<file path="src/rtl/irq_controller.sv">
// rtl/irq_controller.sv - interrupt controller: edge/level capture, masking, fixed priority, INTR/INTA handshake
module irq_controller #(
    parameter int         NUM_IRQ     = 8,
    parameter logic [7:0] VECTOR_BASE = 8'h20
) (
    input  logic               clock,
    input  logic               reset,
    input  logic [NUM_IRQ-1:0] irq,
    input  logic               cfg_write,
    input  logic [1:0]         cfg_addr,
    input  logic [7:0]         cfg_wdata,
    output logic               intr,
    input  logic               inta,
    output logic [7:0]         vector,
    output logic               vector_valid,
    output logic [NUM_IRQ-1:0] pending,
    output logic [NUM_IRQ-1:0] in_service
);

    localparam logic [1:0] ST_IDLE = 2'd0;
    localparam logic [1:0] ST_REQ  = 2'd1;
    localparam logic [1:0] ST_RESP = 2'd2;

    localparam logic [1:0] ADDR_MASK = 2'd0;
    localparam logic [1:0] ADDR_EDGE = 2'd1;
    localparam logic [1:0] ADDR_BASE = 2'd2;
    localparam logic [1:0] ADDR_EOI  = 2'd3;

    logic [1:0]         state_q, state_d;
    logic               intr_q, intr_d;
    logic [7:0]         vector_q, vector_d;
    logic               vector_valid_q, vector_valid_d;
    logic [NUM_IRQ-1:0] pending_q, pending_d;
    logic [NUM_IRQ-1:0] in_service_q, in_service_d;
    logic [NUM_IRQ-1:0] mask_q, mask_d;
    logic [NUM_IRQ-1:0] edge_mode_q, edge_mode_d;
    logic [NUM_IRQ-1:0] irq_prev_q, irq_prev_d;
    logic [4:0]         base_q, base_d;

    logic               cand_found;
    logic [2:0]         cand_idx;
    logic               blocked;
    logic               eoi_found;
    logic [NUM_IRQ-1:0] eoi_clr;
    logic               ack_fire;
    logic [NUM_IRQ-1:0] ack_onehot;
    logic [NUM_IRQ-1:0] edge_set;

    // A line only qualifies if it outranks every line currently in service.
    always_comb begin
        cand_found = 1'b0;
        cand_idx   = 3'd0;
        blocked    = 1'b0;
        for (int i = 0; i < NUM_IRQ; i++) begin
            if (in_service_q[i]) begin
                blocked = 1'b1;
            end
            if (!blocked && !cand_found && pending_q[i] && !mask_q[i]) begin
                cand_found = 1'b1;
                cand_idx   = 3'(i);
            end
        end
    end

    always_comb begin
        eoi_found = 1'b0;
        eoi_clr   = '0;
        if (cfg_write && (cfg_addr == ADDR_EOI)) begin
            for (int i = 0; i < NUM_IRQ; i++) begin
                if (!eoi_found && in_service_q[i]) begin
                    eoi_clr[i] = 1'b1;
                    eoi_found  = 1'b1;
                end
            end
        end
    end

    assign ack_fire = (state_q == ST_REQ) && inta && cand_found;

    always_comb begin
        ack_onehot = '0;
        for (int i = 0; i < NUM_IRQ; i++) begin
            ack_onehot[i] = ack_fire && (cand_idx == 3'(i));
        end
    end

    assign edge_set = irq & ~irq_prev_q;

    always_comb begin
        irq_prev_d   = irq;
        in_service_d = (in_service_q & ~eoi_clr) | ack_onehot;
        pending_d    = pending_q;
        // Edge set beats the acknowledge clear when both land on one clock.
        for (int i = 0; i < NUM_IRQ; i++) begin
            if (edge_mode_q[i]) begin
                pending_d[i] = edge_set[i] | (pending_q[i] & ~ack_onehot[i]);
            end else begin
                pending_d[i] = irq[i];
            end
        end
    end

    always_comb begin
        mask_d      = mask_q;
        edge_mode_d = edge_mode_q;
        base_d      = base_q;
        if (cfg_write) begin
            case (cfg_addr)
                ADDR_MASK: mask_d      = cfg_wdata[NUM_IRQ-1:0];
                ADDR_EDGE: edge_mode_d = cfg_wdata[NUM_IRQ-1:0];
                ADDR_BASE: base_d      = cfg_wdata[7:3];
                default:   ;
            endcase
        end
    end

    always_comb begin
        state_d        = state_q;
        intr_d         = intr_q;
        vector_d       = vector_q;
        vector_valid_d = 1'b0;
        case (state_q)
            ST_IDLE: begin
                if (cand_found) begin
                    intr_d  = 1'b1;
                    state_d = ST_REQ;
                end
            end
            ST_REQ: begin
                if (inta) begin
                    intr_d         = 1'b0;
                    vector_valid_d = 1'b1;
                    state_d        = ST_RESP;
                    vector_d       = cand_found ? {base_q, cand_idx} : {base_q, 3'd7};
                end
            end
            ST_RESP: begin
                intr_d  = 1'b0;
                state_d = ST_IDLE;
            end
            default: begin
                intr_d  = 1'b0;
                state_d = ST_IDLE;
            end
        endcase
    end

    always_ff @(posedge clock or posedge reset) begin
        if (reset) begin
            state_q        <= ST_IDLE;
            intr_q         <= 1'b0;
            vector_q       <= 8'h00;
            vector_valid_q <= 1'b0;
            pending_q      <= '0;
            in_service_q   <= '0;
            mask_q         <= '1;
            edge_mode_q    <= '1;
            irq_prev_q     <= '0;
            base_q         <= VECTOR_BASE[7:3];
        end else begin
            state_q        <= state_d;
            intr_q         <= intr_d;
            vector_q       <= vector_d;
            vector_valid_q <= vector_valid_d;
            pending_q      <= pending_d;
            in_service_q   <= in_service_d;
            mask_q         <= mask_d;
            edge_mode_q    <= edge_mode_d;
            irq_prev_q     <= irq_prev_d;
            base_q         <= base_d;
        end
    end

    assign intr         = intr_q;
    assign vector       = vector_q;
    assign vector_valid = vector_valid_q;
    assign pending      = pending_q;
    assign in_service   = in_service_q;

endmodule

</file>
<file path="config.mk">
export PLATFORM = ihp-sg13g2
export DESIGN_NAME = irq_controller
export DESIGN_NICKNAME = d
export VERILOG_FILES = /design/src/rtl/irq_controller.sv
export SDC_FILE = /design/constraint.sdc
export NUM_CORES = 1
export LEC_CHECK = 0
export BUFFER_PORTS_ARGS = -buffer_cell sg13g2_buf_2
export CAP_MARGIN = 20
export CORE_ASPECT_RATIO = 0.5
export CORE_MARGIN = 22
export CORE_UTILIZATION = 52
export DETAILED_ROUTE_END_ITERATION = 10
export GPL_TIMING_DRIVEN = 0
export PLACE_DENSITY = 0.89
export SLEW_MARGIN = 40
export SYNTH_ARGS = -nofsm -noshare
export SYNTH_HDL_FRONTEND = slang
export SYNTH_SLANG_ARGS = --single-unit
export TNS_END_PERCENT = 20
</file>
<file path="constraint.sdc">
create_clock -name clock -period 1.6 [get_ports clock]
set_input_delay 0.08 -clock clock [delete_from_list [all_inputs] [get_ports clock]]
set_output_delay 0.08 -clock clock [all_outputs]
set_load 0.05 [all_outputs]
</file>
==> results of run 1 <==
power by group:
part | internal (W) | switching, W | total, W
clock network | 0.000207 | 0.000289 | 0.000496
registers | 0.00232 | 0.000174 | 0.00249
logic | 0.000459 | 0.000859 | 0.00132
flip-flops by register name (all words and copies together) (netlist names):
signal        flops
edge_mode_q       8
in_service        8
irq_prev_q        8
mask_q            8
pending           8
vector            8
base_q            5
state_q           2
vector_valid      1
cell type report:
type / instances / area [µm²] / area share (%)
buffer: 7 / 58.1 / 1.09
sequential: 56 / 2740 / 51.6
multi-input combinational: 148 / 1500 / 28.2
clock buffer: 9 / 131 / 2.46
timing repair buffer: 78 / 806 / 15.2
inverter: 15 / 81.6 / 1.54
worst register-to-register path, stage by stage (launching register included):
cell and delay [ns]:
dfrbpq_1 0.25, or3_1 0.19, buf_4 0.08, buf_1 0.14, a221oi_1 0.35, a221oi_1 0.22
a22oi_1 0.11
cells by family (layout without fill, tap and decap cells):
family | Yosys count | after routing
buf+inv | 22 | 109
compound gates | 54 | 54
simple gates | 86 | 86
mux | 8 | 8
flops | 56 | 56
per-stage QoR:
step,cells,hold WS (ns),total power [W]
2_1_floorplan,226,0.112,0.00337
3_3_place_gp,273,0.177,0.00371
3_5_place_dp,287,0.178,0.00378
4_1_cts,313,0.148,0.00429
5_1_grt,313,0.168,0.00448
6_report,313,0.160,0.00431
cells in the final DEF, fill, tap and decap left out:
cell,instances
dfrbpq_1,56
buf_2,47
o21ai_1,37
nand2_1,27
buf_1,20
dlygate4sd3_1,17
inv_1,15
nand2b_1,11
buf_4,10
mux2_1,8
nor2b_1,6
nand3b_1,6
and2_1,6
or3_1,5
a21oi_1,5
a22oi_1,5
a21o_1,4
nand3_1,4
and4_1,4
a221oi_1,3
nor2_1,3
nor3_1,3
or2_1,3
and3_1,3
nand4_1,2
or4_1,1
nor4_2,1
nor4_1,1
worst paths after layout:
kind	to	cells after the start	start	slack [ns]
max reg2reg	vector[0]$_DFFE_PP0P_	6	in_service[0]$_DFF_PP0_	0.13
min in group asynchronous	pending[0]$_DFF_PP0_	3	reset	0.24
min	base_q[2]$_DFFE_PP1P_	4	cfg_addr[0]	0.16
max	vector[0]$_DFFE_PP0P_	6	in_service[0]$_DFF_PP0_	0.13
min reg2reg	state_q[0]$_DFFE_PP0P_	1	state_q[1]$_DFFE_PP0P_	0.27
max in group asynchronous	irq_prev_q[5]$_DFF_PP0_	4	reset	1.03
routing by layer:
| metal | vias up | GRT usage, % |
|---|---|---|
| Metal5 | - | 0 |
| Metal4 | 0 | 0 |
| Metal3 | 107 | 10.2 |
| Metal2 | 966 | 18.6 |
| Metal1 | 1013 | - |
==> summary.md, run 1 <==
| Metric | Value |
|---|---|
| Total track usage | `6.93%` |
| Critical-path cell list | `or3_1 -> buf_4 -> buf_1 -> a221oi_1 -> a221oi_1 -> a22oi_1` |
| Top delay family on crit path | `compound AO/OA/AOI/OAI gates` |
| Clock slew at reported path FFs | `0.05 ns` |
| Rel. slew slack | `80.7%` |
| Metal3 wire len | `4.12 mm` |
| Power Density | `810 nW/µm²` |
| Max-Cap Viols | `0` |
| Vias in the first global route | `2,078` |
| Crit path capture type | `flip-flop` |
| Crit-path most repeated cell | `a221oi_1` |
| Clk Latency, worst-skew pair | `0.24 ns` |
| Final HPWL DP | `6.71 mm` |
| Chip Width | `174 µm` |
| Cell count after synthesis | `226` |
| CTS H-tree lvls | `3` |
| Post-route clock period utilization | `91.8%` |
| First-pass GRT wire length | `14.6 mm` |
| Placed Area | `4910 µm²` |
| Final WL | `9.52 mm` |
| Simple-gate portion of the synthesized area | `18.8%` |
| Seq cells post-synth | `56` |
| # fillers | `351` |
| # diodes | `0` |
| Syn nets | `248` |
| CTS sink count | `56` |
| Synth-to-layout area growth | `21.4%` |
| Compound-Gate Fraction of Synth Area | `12.1%` |
| Design area | `5320 µm²` |
| Final worst slack | `0.131 ns` |
| TAP cells | `0` |
| Mux contribution to synthesized area | `3.31%` |
| Total CTS buffers | `9` |
| Required time of the critical path | `1.71 ns` |
| Syn. warnings | `1` |
| Dominant cells by area after synthesis | `dfrbpq_1 63%, o21ai_1 7.7%, nand2_1 4.5%, mux2_1 3.3%, nand2b_1 2.3%` |
| Final core utilization | `67.8%` |
| Share of cells above drive strength 1 | `18.5%` |
| Cell variety after synth | `26` |
| Largest family of logic cells by synthesized area | `simple AND/OR/NAND/NOR gates` |
| Crit-path max cell delay | `0.35 ns` |
| CTS Root Cell | `buf_4` |
| Initial antenna violation count | `0` |
| Pleak | `196 nW` |
| Worst slack, placed | `0.271 ns` |
| Setup TNS | `0 ns` |
| XOR/XNOR share of the synthesized area | `0%` |
| Wire per inst | `30.4 µm` |
| Post_cts resized | `0` |
| Max Freq | `681 MHz` |
| Seq/Total Area, Yosys | `62.6%` |
| Post-synthesis cell area | `4380 µm²` |
| Port Buf Inserts | `47` |
| Avg Cell Area, Syn | `19.4 µm²` |
| Starting Density | `55.9%` |
| Clock Tree Buf Depth | `2` |
| DR top layer | `Metal4` |
| Post-route ant nets | `0` |
| Hold Fails Final Rpt | `0` |
| Metal2 wire length | `4.82 mm` |
| Die area | `18,900 µm²` |
| Final setup violation count | `0` |
| Via-per-instance ratio | `6.66` |
| Area leader, netlist | `dfrbpq_1` |
| Worst hold path type | `in -> reg` |
| Peak VDD IR | `5320 µV` |
| DR iter-0 viols | `210` |
| Most common cell in the synthesized netlist | `dfrbpq_1` |
| Worst Path Arrival | `1.58 ns` |
| Num ports | `48` |
| Row cnt | `16` |
| Max-fanout violation count | `0` |
| Crit Path Category | `reg -> reg` |
| Synth top area share | `62.6%` |
| Routability cong. | `0.495` |
| Period minus WS final | `1.47 ns` |
| Post-CTS Setup Bufs | `0` |
| Top FF cell, synth | `dfrbpq_1` |
| Largest net degree at the start of global routing | `9` |
| Clock Skew | `0.00478 ns` |
| Metal4 routed WL | `579 µm` |
| Final Slew Violations | `0` |
| Overall die height | `109 µm` |
| CTS tree | `done` |
| Number of hold buffers added after CTS | `17` |
| Worst-Margin Slew | `0.484 ns` |
| Status | `complete, no violations` |
| Pre-antenna DRT Iters | `4` |
| CP Launch Type | `flip-flop` |
| Crit path buf inv count | `2` |
| RSZ-0062 raised after global routing | `no` |
| Synth top cells by count | `56 x dfrbpq_1, 37 x o21ai_1, 27 x nand2_1` |
| Overflow after GRT | `0` |
| Vias | `2,086` |
| Final net count | `337` |
| CP Max Fanout | `8` |
| Slowest-stage cell, CP | `a221oi_1` |
| DRC | `0` |
| Core Area | `7840 µm²` |
(Power assumes the default switching activity.)
==> inputs of run 2 (changes only) <==
Settings changed: REMOVE_ABC_BUFFERS set to 1.
==> run 2 against run 1 <==
- global-route usage shrank 0.47 points
- routed wire length fell by 5.8%
- critical path depth rose by 3
- sequential cell count did not move
- final cell count down 1.3%
- largest power group unchanged
- highest routed layer is now Metal5
==> summary.md, run 2 (synthesized netlist as in run 1, its figures left out) <==
| Metric | Value |
|---|---|
| GRT busiest layer | `Metal2 (unchanged)` |
| CP Launch Type | `primary input (was flip-flop)` |
| DR iter-0 viols | `143 (was 210)` |
| Overflow after GRT | `0 (unchanged)` |
| Grt Metal2 use | `17.5% (was 18.6%)` |
| Power Density | `807 nW/µm² (was 810 nW/µm²)` |
| Total CTS buffers | `9 (unchanged)` |
| Final HPWL DP | `6.71 mm (about the same)` |
| Core Area | `7840 µm² (unchanged)` |
| Required time of the critical path | `1.72 ns (was 1.71 ns)` |
| Final hold slack | `0.0333 ns (was 0.160 ns)` |
| CTS tree | `done (unchanged)` |
| Status | `complete, no violations (unchanged)` |
| Worst R2R Path Depth | `7 (was 6)` |
| Pleak | `198 nW (was 196 nW)` |
| Initial antenna violation count | `0 (unchanged)` |
| Reg2Reg Capture Point | `pending[3]$_DFF_PP0_ (was vector[0]$_DFFE_PP0P_)` |
| Chip Width | `174 µm (unchanged)` |
| Final WL | `8.97 mm (was 9.52 mm)` |
| CP Max Fanout | `8 (unchanged)` |
| Die area | `18,900 µm² (unchanged)` |
| Max-Cap Viols | `0 (unchanged)` |
| Clock Tree Buf Depth | `2 (unchanged)` |
| Vias in the first global route | `2,021 (was 2,078)` |
| Wire per inst | `29.0 µm (was 30.4 µm)` |
| Worst hold path type | `in -> reg (unchanged)` |
| Crit Path Category | `in -> reg (was reg -> reg)` |
| Starting Density | `55.9% (unchanged)` |
| Worst Path Arrival | `1.62 ns (was 1.58 ns)` |
| GR Util Metal4 | `0% (unchanged)` |
| Final Slew Violations | `0 (unchanged)` |
| Period minus WS final | `1.50 ns (was 1.47 ns)` |
| Pre-antenna DRT Iters | `4 (unchanged)` |
| DRC | `0 (unchanged)` |
| Num ports | `48 (unchanged)` |
| Commonest cells after routing, fill and taps aside | `56 x dfrbpq_1, 48 x buf_2, 37 x o21ai_1 (was 56 x dfrbpq_1, 47 x buf_2, 37 x o21ai_1)` |
| Placed Instances | `284 (was 287)` |
| Max Freq | `667 MHz (was 681 MHz)` |
| Final std cells w/o fill | `309 (was 313)` |
| Final setup violation count | `0 (unchanged)` |
| Rel. slew slack | `82.6% (was 80.7%)` |
| Hold Path Depth | `2 (was 4)` |
| Row cnt | `16 (unchanged)` |
| CTS sink count | `56 (unchanged)` |
| Share of cells above drive strength 1 | `18.8% (was 18.5%)` |
| Hold_sp | `cfg_wdata[3] (was cfg_addr[0])` |
| Post-route ant nets | `0 (unchanged)` |
| # diodes | `0 (unchanged)` |
| Port Buf Inserts | `47 (unchanged)` |
| Final core utilization | `67.3% (was 67.8%)` |
| CTS Root Cell | `buf_4 (unchanged)` |
| Post-route clock period utilization | `93.8% (was 91.8%)` |
| Synth-to-layout area growth | `20.4% (was 21.4%)` |
| Total track usage | `6.46% (was 6.93%)` |
| First-pass GRT wire length | `13.9 mm (was 14.6 mm)` |
| Commonest non-fill, non-tap cell in the layout | `dfrbpq_1 (unchanged)` |
| Critical register-to-register path startpoint | `state_q[0]$_DFFE_PP0P_ (was in_service[0]$_DFF_PP0_)` |
| Max-fanout violation count | `0 (unchanged)` |
| Reg-to-reg slack, setup | `0.13 ns (about the same)` |
| Post-CTS Setup Bufs | `0 (unchanged)` |
| Clk Latency, worst-skew pair | `0.23 ns (was 0.24 ns)` |
| # fillers | `359 (was 351)` |
| Final net count | `333 (was 337)` |
| Overall die height | `109 µm (unchanged)` |
| Clock Skew | `0.00473 ns (was 0.00478 ns)` |
| Peak VDD IR | `7210 µV (was 5320 µV)` |
| Via-per-instance ratio | `6.50 (was 6.66)` |
| Worst-Margin Slew | `0.435 ns (was 0.484 ns)` |
| Crit path capture type | `flip-flop (unchanged)` |
| Hold Fails Final Rpt | `0 (unchanged)` |
| RSZ-0062 raised after global routing | `no (unchanged)` |
| Routing usage on Metal3 | `9.36% (was 10.2%)` |
| Clock slew at reported path FFs | `0.05 ns (about the same)` |
| TAP cells | `0 (unchanged)` |
| Hold Path End | `mask_q[3]$_DFFE_PP1P_ (was base_q[2]$_DFFE_PP1P_)` |
| Vias | `2,008 (was 2,086)` |
| Largest net degree at the start of global routing | `9 (unchanged)` |
| CTS H-tree lvls | `3 (unchanged)` |
| Routability cong. | `0.514 (was 0.495)` |
## run 2: cell count changes in the layout (fill, tap and decap cells not counted), sizes merged
| cell | before | now |
|---|---|---|
| buf | 77 | 74 |
| dlygate4sd3 | 17 | 16 |
## run 2: cell type report
class / instances / area (µm²) / share of cell area, %
Clock buffer: 9 / 131 / 2.48
Inverter: 15 / 81.6 / 1.55
Sequential cell: 56 / 2740 / 52.0
Multi-Input combinational cell: 148 / 1500 / 28.4
Timing Repair Buffer: 81 / 820 / 15.6
## run 2: worst max-delay path by stage
stage                                      start                       to  slack, ns
after global placement    state_q[0]$_DFFE_PP0P_     pending[3]$_DFF_PP0_      -0.12
final                                       inta     pending[3]$_DFF_PP0_        0.1
after floorplan           state_q[0]$_DFFE_PP0P_  in_service[0]$_DFF_PP0_       0.14
after detailed placement  state_q[0]$_DFFE_PP0P_     pending[3]$_DFF_PP0_       0.14
after CTS                                   inta     pending[3]$_DFF_PP0_       0.09
after global routing      state_q[0]$_DFFE_PP0P_     pending[3]$_DFF_PP0_       0.04
## run 2: worst max-delay path: stages
cell	delay, ns
dlygate4sd3_1	0.35
buf_2	0.08
nand3b_1	0.13
buf_2	0.17
buf_1	0.19
inv_1	0.10
buf_1	0.19
nand3_1	0.18
a21o_1	0.15
## run 2: what timing repair did
item | CTS | global route
endpoints found under the hold margin | 17 | 3
hold buffers | 14 | 2
resized for setup | 0 | 1
endpoints found under the setup margin | 0 | 1
## run 2: power by group
part	switching [W]	internal [W]
Sequential	0.000163	0.00232
Combinational	0.000851	0.000438
Clock	0.000277	0.000208
Total	0.00129	0.00297
## run 2: layer usage
metal,routed length (µm),part of all wire [%],vias to the layer above
Metal1,-,-,1001
Metal2,4840,54,918
Metal3,3730,42,87
Metal4,393,4.4,2
Metal5,4,0.045,-
## run 2: metrics by stage
stage	worst slack (ns)	total power, W	instance area [µm²]	setup TNS (ns)
6_report	0.100	0.00426	5270	0
5_1_grt	0.0440	0.00443	5270	0
4_1_cts	0.0875	0.00426	5240	0
3_5_place_dp	0.140	0.00375	4880	0
3_3_place_gp	-0.122	0.00367	4750	-0.644
2_1_floorplan	0.140	0.00333	4320	0
==> inputs of run 3 (changes only) <==
Settings changed: CTS_BUF_LIST set to sg13g2_buf_8.
==> run 3 against run 2 <==
- cell area shrank 0.76%
- clock skew shrank 0.0026 ns
- setup slack lost 0.020 ns
- core utilization shrank 0.51 points
- maximum frequency shrank 1.3%
- combinational power is essentially flat
- worst hold slack gained 0.022 ns
- die area is the same
- sequential cell count is the same
- sequential power is essentially flat
- total power grew 5.6%
==> summary.md, run 3 (synthesized netlist as in run 1, its figures left out) <==
| Metric | Value |
|---|---|
| Total CTS buffers | `9 (unchanged)` |
| Overflow after GRT | `0 (unchanged)` |
| Slowest-stage cell, CP | `dfrbpq_1 (was dlygate4sd3_1)` |
| Total track usage | `6.41% (was 6.46%)` |
| Metal4 routed WL | `413 µm (was 393 µm)` |
| Power Density | `859 nW/µm² (was 807 nW/µm²)` |
| Peak VDD IR | `6460 µV (was 7210 µV)` |
| Hold_sp | `cfg_wdata[1] (was cfg_wdata[3])` |
| CTS tree | `done (unchanged)` |
| Row cnt | `16 (unchanged)` |
| Reg-to-reg slack, setup | `0.08 ns (was 0.13 ns)` |
| Final HPWL DP | `6.71 mm (unchanged)` |
| Placed Area | `4880 µm² (unchanged)` |
| Via-per-instance ratio | `6.63 (was 6.50)` |
| Synth-to-layout area growth | `19.5% (was 20.4%)` |
| Final net count | `326 (was 333)` |
| CTS sink count | `56 (unchanged)` |
| Period minus WS final | `1.52 ns (was 1.50 ns)` |
| Max-Cap Viols | `0 (unchanged)` |
| Final Slew Violations | `0 (unchanged)` |
| DR iter-0 viols | `139 (was 143)` |
| Wire per inst | `29.2 µm (was 29.0 µm)` |
| Routability cong. | `0.514 (unchanged)` |
| Hold Path Depth | `2 (unchanged)` |
| Commonest non-fill, non-tap cell in the layout | `dfrbpq_1 (unchanged)` |
| Num ports | `48 (unchanged)` |
| Crit-path max cell delay | `0.21 ns (was 0.35 ns)` |
| DRC | `0 (unchanged)` |
| Status | `complete, no violations (unchanged)` |
| Hold Fails Final Rpt | `0 (unchanged)` |
| CP Max Fanout | `8 (unchanged)` |
| Rel. slew slack | `82.9% (was 82.6%)` |
| Clk Latency, worst-skew pair | `0.17 ns (was 0.23 ns)` |
| Critical-path cell list | `nand3b_1 -> buf_2 -> buf_1 -> inv_1 -> buf_1 -> nand3_1 -> buf_2 -> a21o_1 (was dlygate4sd3_1 -> buf_2 -> nand3b_1 -> buf_2 -> buf_1 -> inv_1 -> buf_1 -> nand3_1 -> a21o_1)` |
| Vias in the first global route | `1,962 (was 2,021)` |
| Crit Path Category | `reg -> reg (was in -> reg)` |
| Overall die height | `109 µm (unchanged)` |
| Critical register-to-register path startpoint | `state_q[0]$_DFFE_PP0P_ (unchanged)` |
| Pleak | `202 nW (was 198 nW)` |
| CP Launch Type | `flip-flop (was primary input)` |
| Commonest cells after routing, fill and taps aside | `56 x dfrbpq_1, 49 x buf_2, 37 x o21ai_1 (was 56 x dfrbpq_1, 48 x buf_2, 37 x o21ai_1)` |
| Required time of the critical path | `1.66 ns (was 1.72 ns)` |
| CTS Root Cell | `buf_8 (was buf_4)` |
| # diodes | `0 (unchanged)` |
| Clock slew at reported path FFs | `0.03 ns (was 0.05 ns)` |
| Clock Tree Buf Depth | `2 (unchanged)` |
| First-pass GRT wire length | `13.7 mm (was 13.9 mm)` |
| Crit path capture type | `flip-flop (unchanged)` |
| Chip Width | `174 µm (unchanged)` |
| Final setup violation count | `0 (unchanged)` |
| Worst Path Arrival | `1.58 ns (was 1.62 ns)` |
| Post-route ant nets | `0 (unchanged)` |
| Worst-Margin Slew | `0.428 ns (was 0.435 ns)` |
| Metal3 wire len | `3.61 mm (was 3.73 mm)` |
| Worst R2R Path Depth | `8 (was 7)` |
| Clock Skew | `0.00215 ns (was 0.00473 ns)` |
| Final hold slack | `0.0558 ns (was 0.0333 ns)` |
| Reg2Reg Capture Point | `pending[3]$_DFF_PP0_ (unchanged)` |
| Core Area | `7840 µm² (unchanged)` |
| Worst hold path type | `in -> reg (unchanged)` |
| Port Buf Inserts | `47 (unchanged)` |
| Metal2 wire length | `4.77 mm (was 4.84 mm)` |
| Design area | `5230 µm² (was 5270 µm²)` |
| Hold Path End | `edge_mode_q[1]$_DFFE_PP1P_ (was mask_q[3]$_DFFE_PP1P_)` |
| RSZ-0062 raised after global routing | `no (unchanged)` |
| Post-route clock period utilization | `95.0% (was 93.8%)` |
| Tot Pwr | `0.00449 W (was 0.00426 W)` |
| Die area | `18,900 µm² (unchanged)` |
| Share of cells above drive strength 1 | `19.5% (was 18.8%)` |
| Starting Density | `55.9% (unchanged)` |
| Max-fanout violation count | `0 (unchanged)` |
| TAP cells | `0 (unchanged)` |
| Vias | `2,003 (was 2,008)` |
| Pre-antenna DRT Iters | `4 (unchanged)` |
| CTS H-tree lvls | `3 (unchanged)` |
| Final WL | `8.83 mm (was 8.97 mm)` |
| Max Freq | `658 MHz (was 667 MHz)` |
| Initial antenna violation count | `0 (unchanged)` |
| Largest net degree at the start of global routing | `9 (unchanged)` |
run 3: cell types whose count changed in the layout (fill, tap and decap cells not counted):
cell / delta
buf_8: +9
buf_4: -9
dlygate4sd3_1: -8
buf_2: +1
run 3: how the worst max path moves through the flow:
stage	startpoint	cells after the start	slack [ns]	endpoint
6_report	state_q[0]$_DFFE_PP0P_	8	0.08	pending[3]$_DFF_PP0_
3_5_place_dp	state_q[0]$_DFFE_PP0P_	7	0.14	pending[3]$_DFF_PP0_
4_1_cts	state_q[0]$_DFFE_PP0P_	7	0.09	pending[3]$_DFF_PP0_
5_1_grt	state_q[0]$_DFFE_PP0P_	8	0.03	pending[3]$_DFF_PP0_
2_1_floorplan	state_q[0]$_DFFE_PP0P_	4	0.14	in_service[0]$_DFF_PP0_
3_3_place_gp	state_q[0]$_DFFE_PP0P_	4	-0.12	pending[3]$_DFF_PP0_
run 3: what timing repair did:
action / 4_1_cts / 5_1_grt
hold endpoints to repair: 8 / 0
resized for setup: 0 / 1
endpoints found under the setup margin: 0 / 2
hold buffers: 8 / 0
setup buffers: 0 / 1
run 3: cell type report:
cell class / count / area [µm²]
flip-flops and latches: 56 / 2740
fillers: 355 / 2610
multi-input cells: 148 / 1500
repair buffers: 74 / 699
clock buffers: 9 / 212
inverters: 15 / 81.6
run 3: where the power goes:
group | internal [W] | switching (W) | total (W)
Combinational | 0.000429 | 0.000851 | 0.00128
Clock | 0.000414 | 0.000311 | 0.000725
Sequential | 0.00233 | 0.000162 | 0.00249
run 3: worst max-delay path: cells and delay by family, from the launching register on:
| kind | cells | cell delay (ns) |
|---|---|---|
| AO/OA/AOI/OAI | 1 | 0.11 |
| flip-flops | 1 | 0.21 |
| AND/OR/NAND/NOR | 2 | 0.29 |
| buffers and inverters | 5 | 0.79 |
run 3: routing by layer:
layer   up-vias  part of all wire, %  track usage, %
Metal5        -                 0.42               0
Metal4        5                  4.7               0
Metal3       92                   41            9.25
Metal2      920                   54            17.4
Metal1      986                    -               -
run 3: metrics by stage:
step           TNS (ns)  std cells  setup WS (ns)  utilization (%)
2_1_floorplan         0        219          0.140                -
3_3_place_gp     -0.644        266         -0.122             60.6
3_5_place_dp          0        284          0.140             62.2
4_1_cts               0        301         0.0899             66.6
5_1_grt               0        302         0.0267             66.8
6_report              0        302         0.0800             66.8
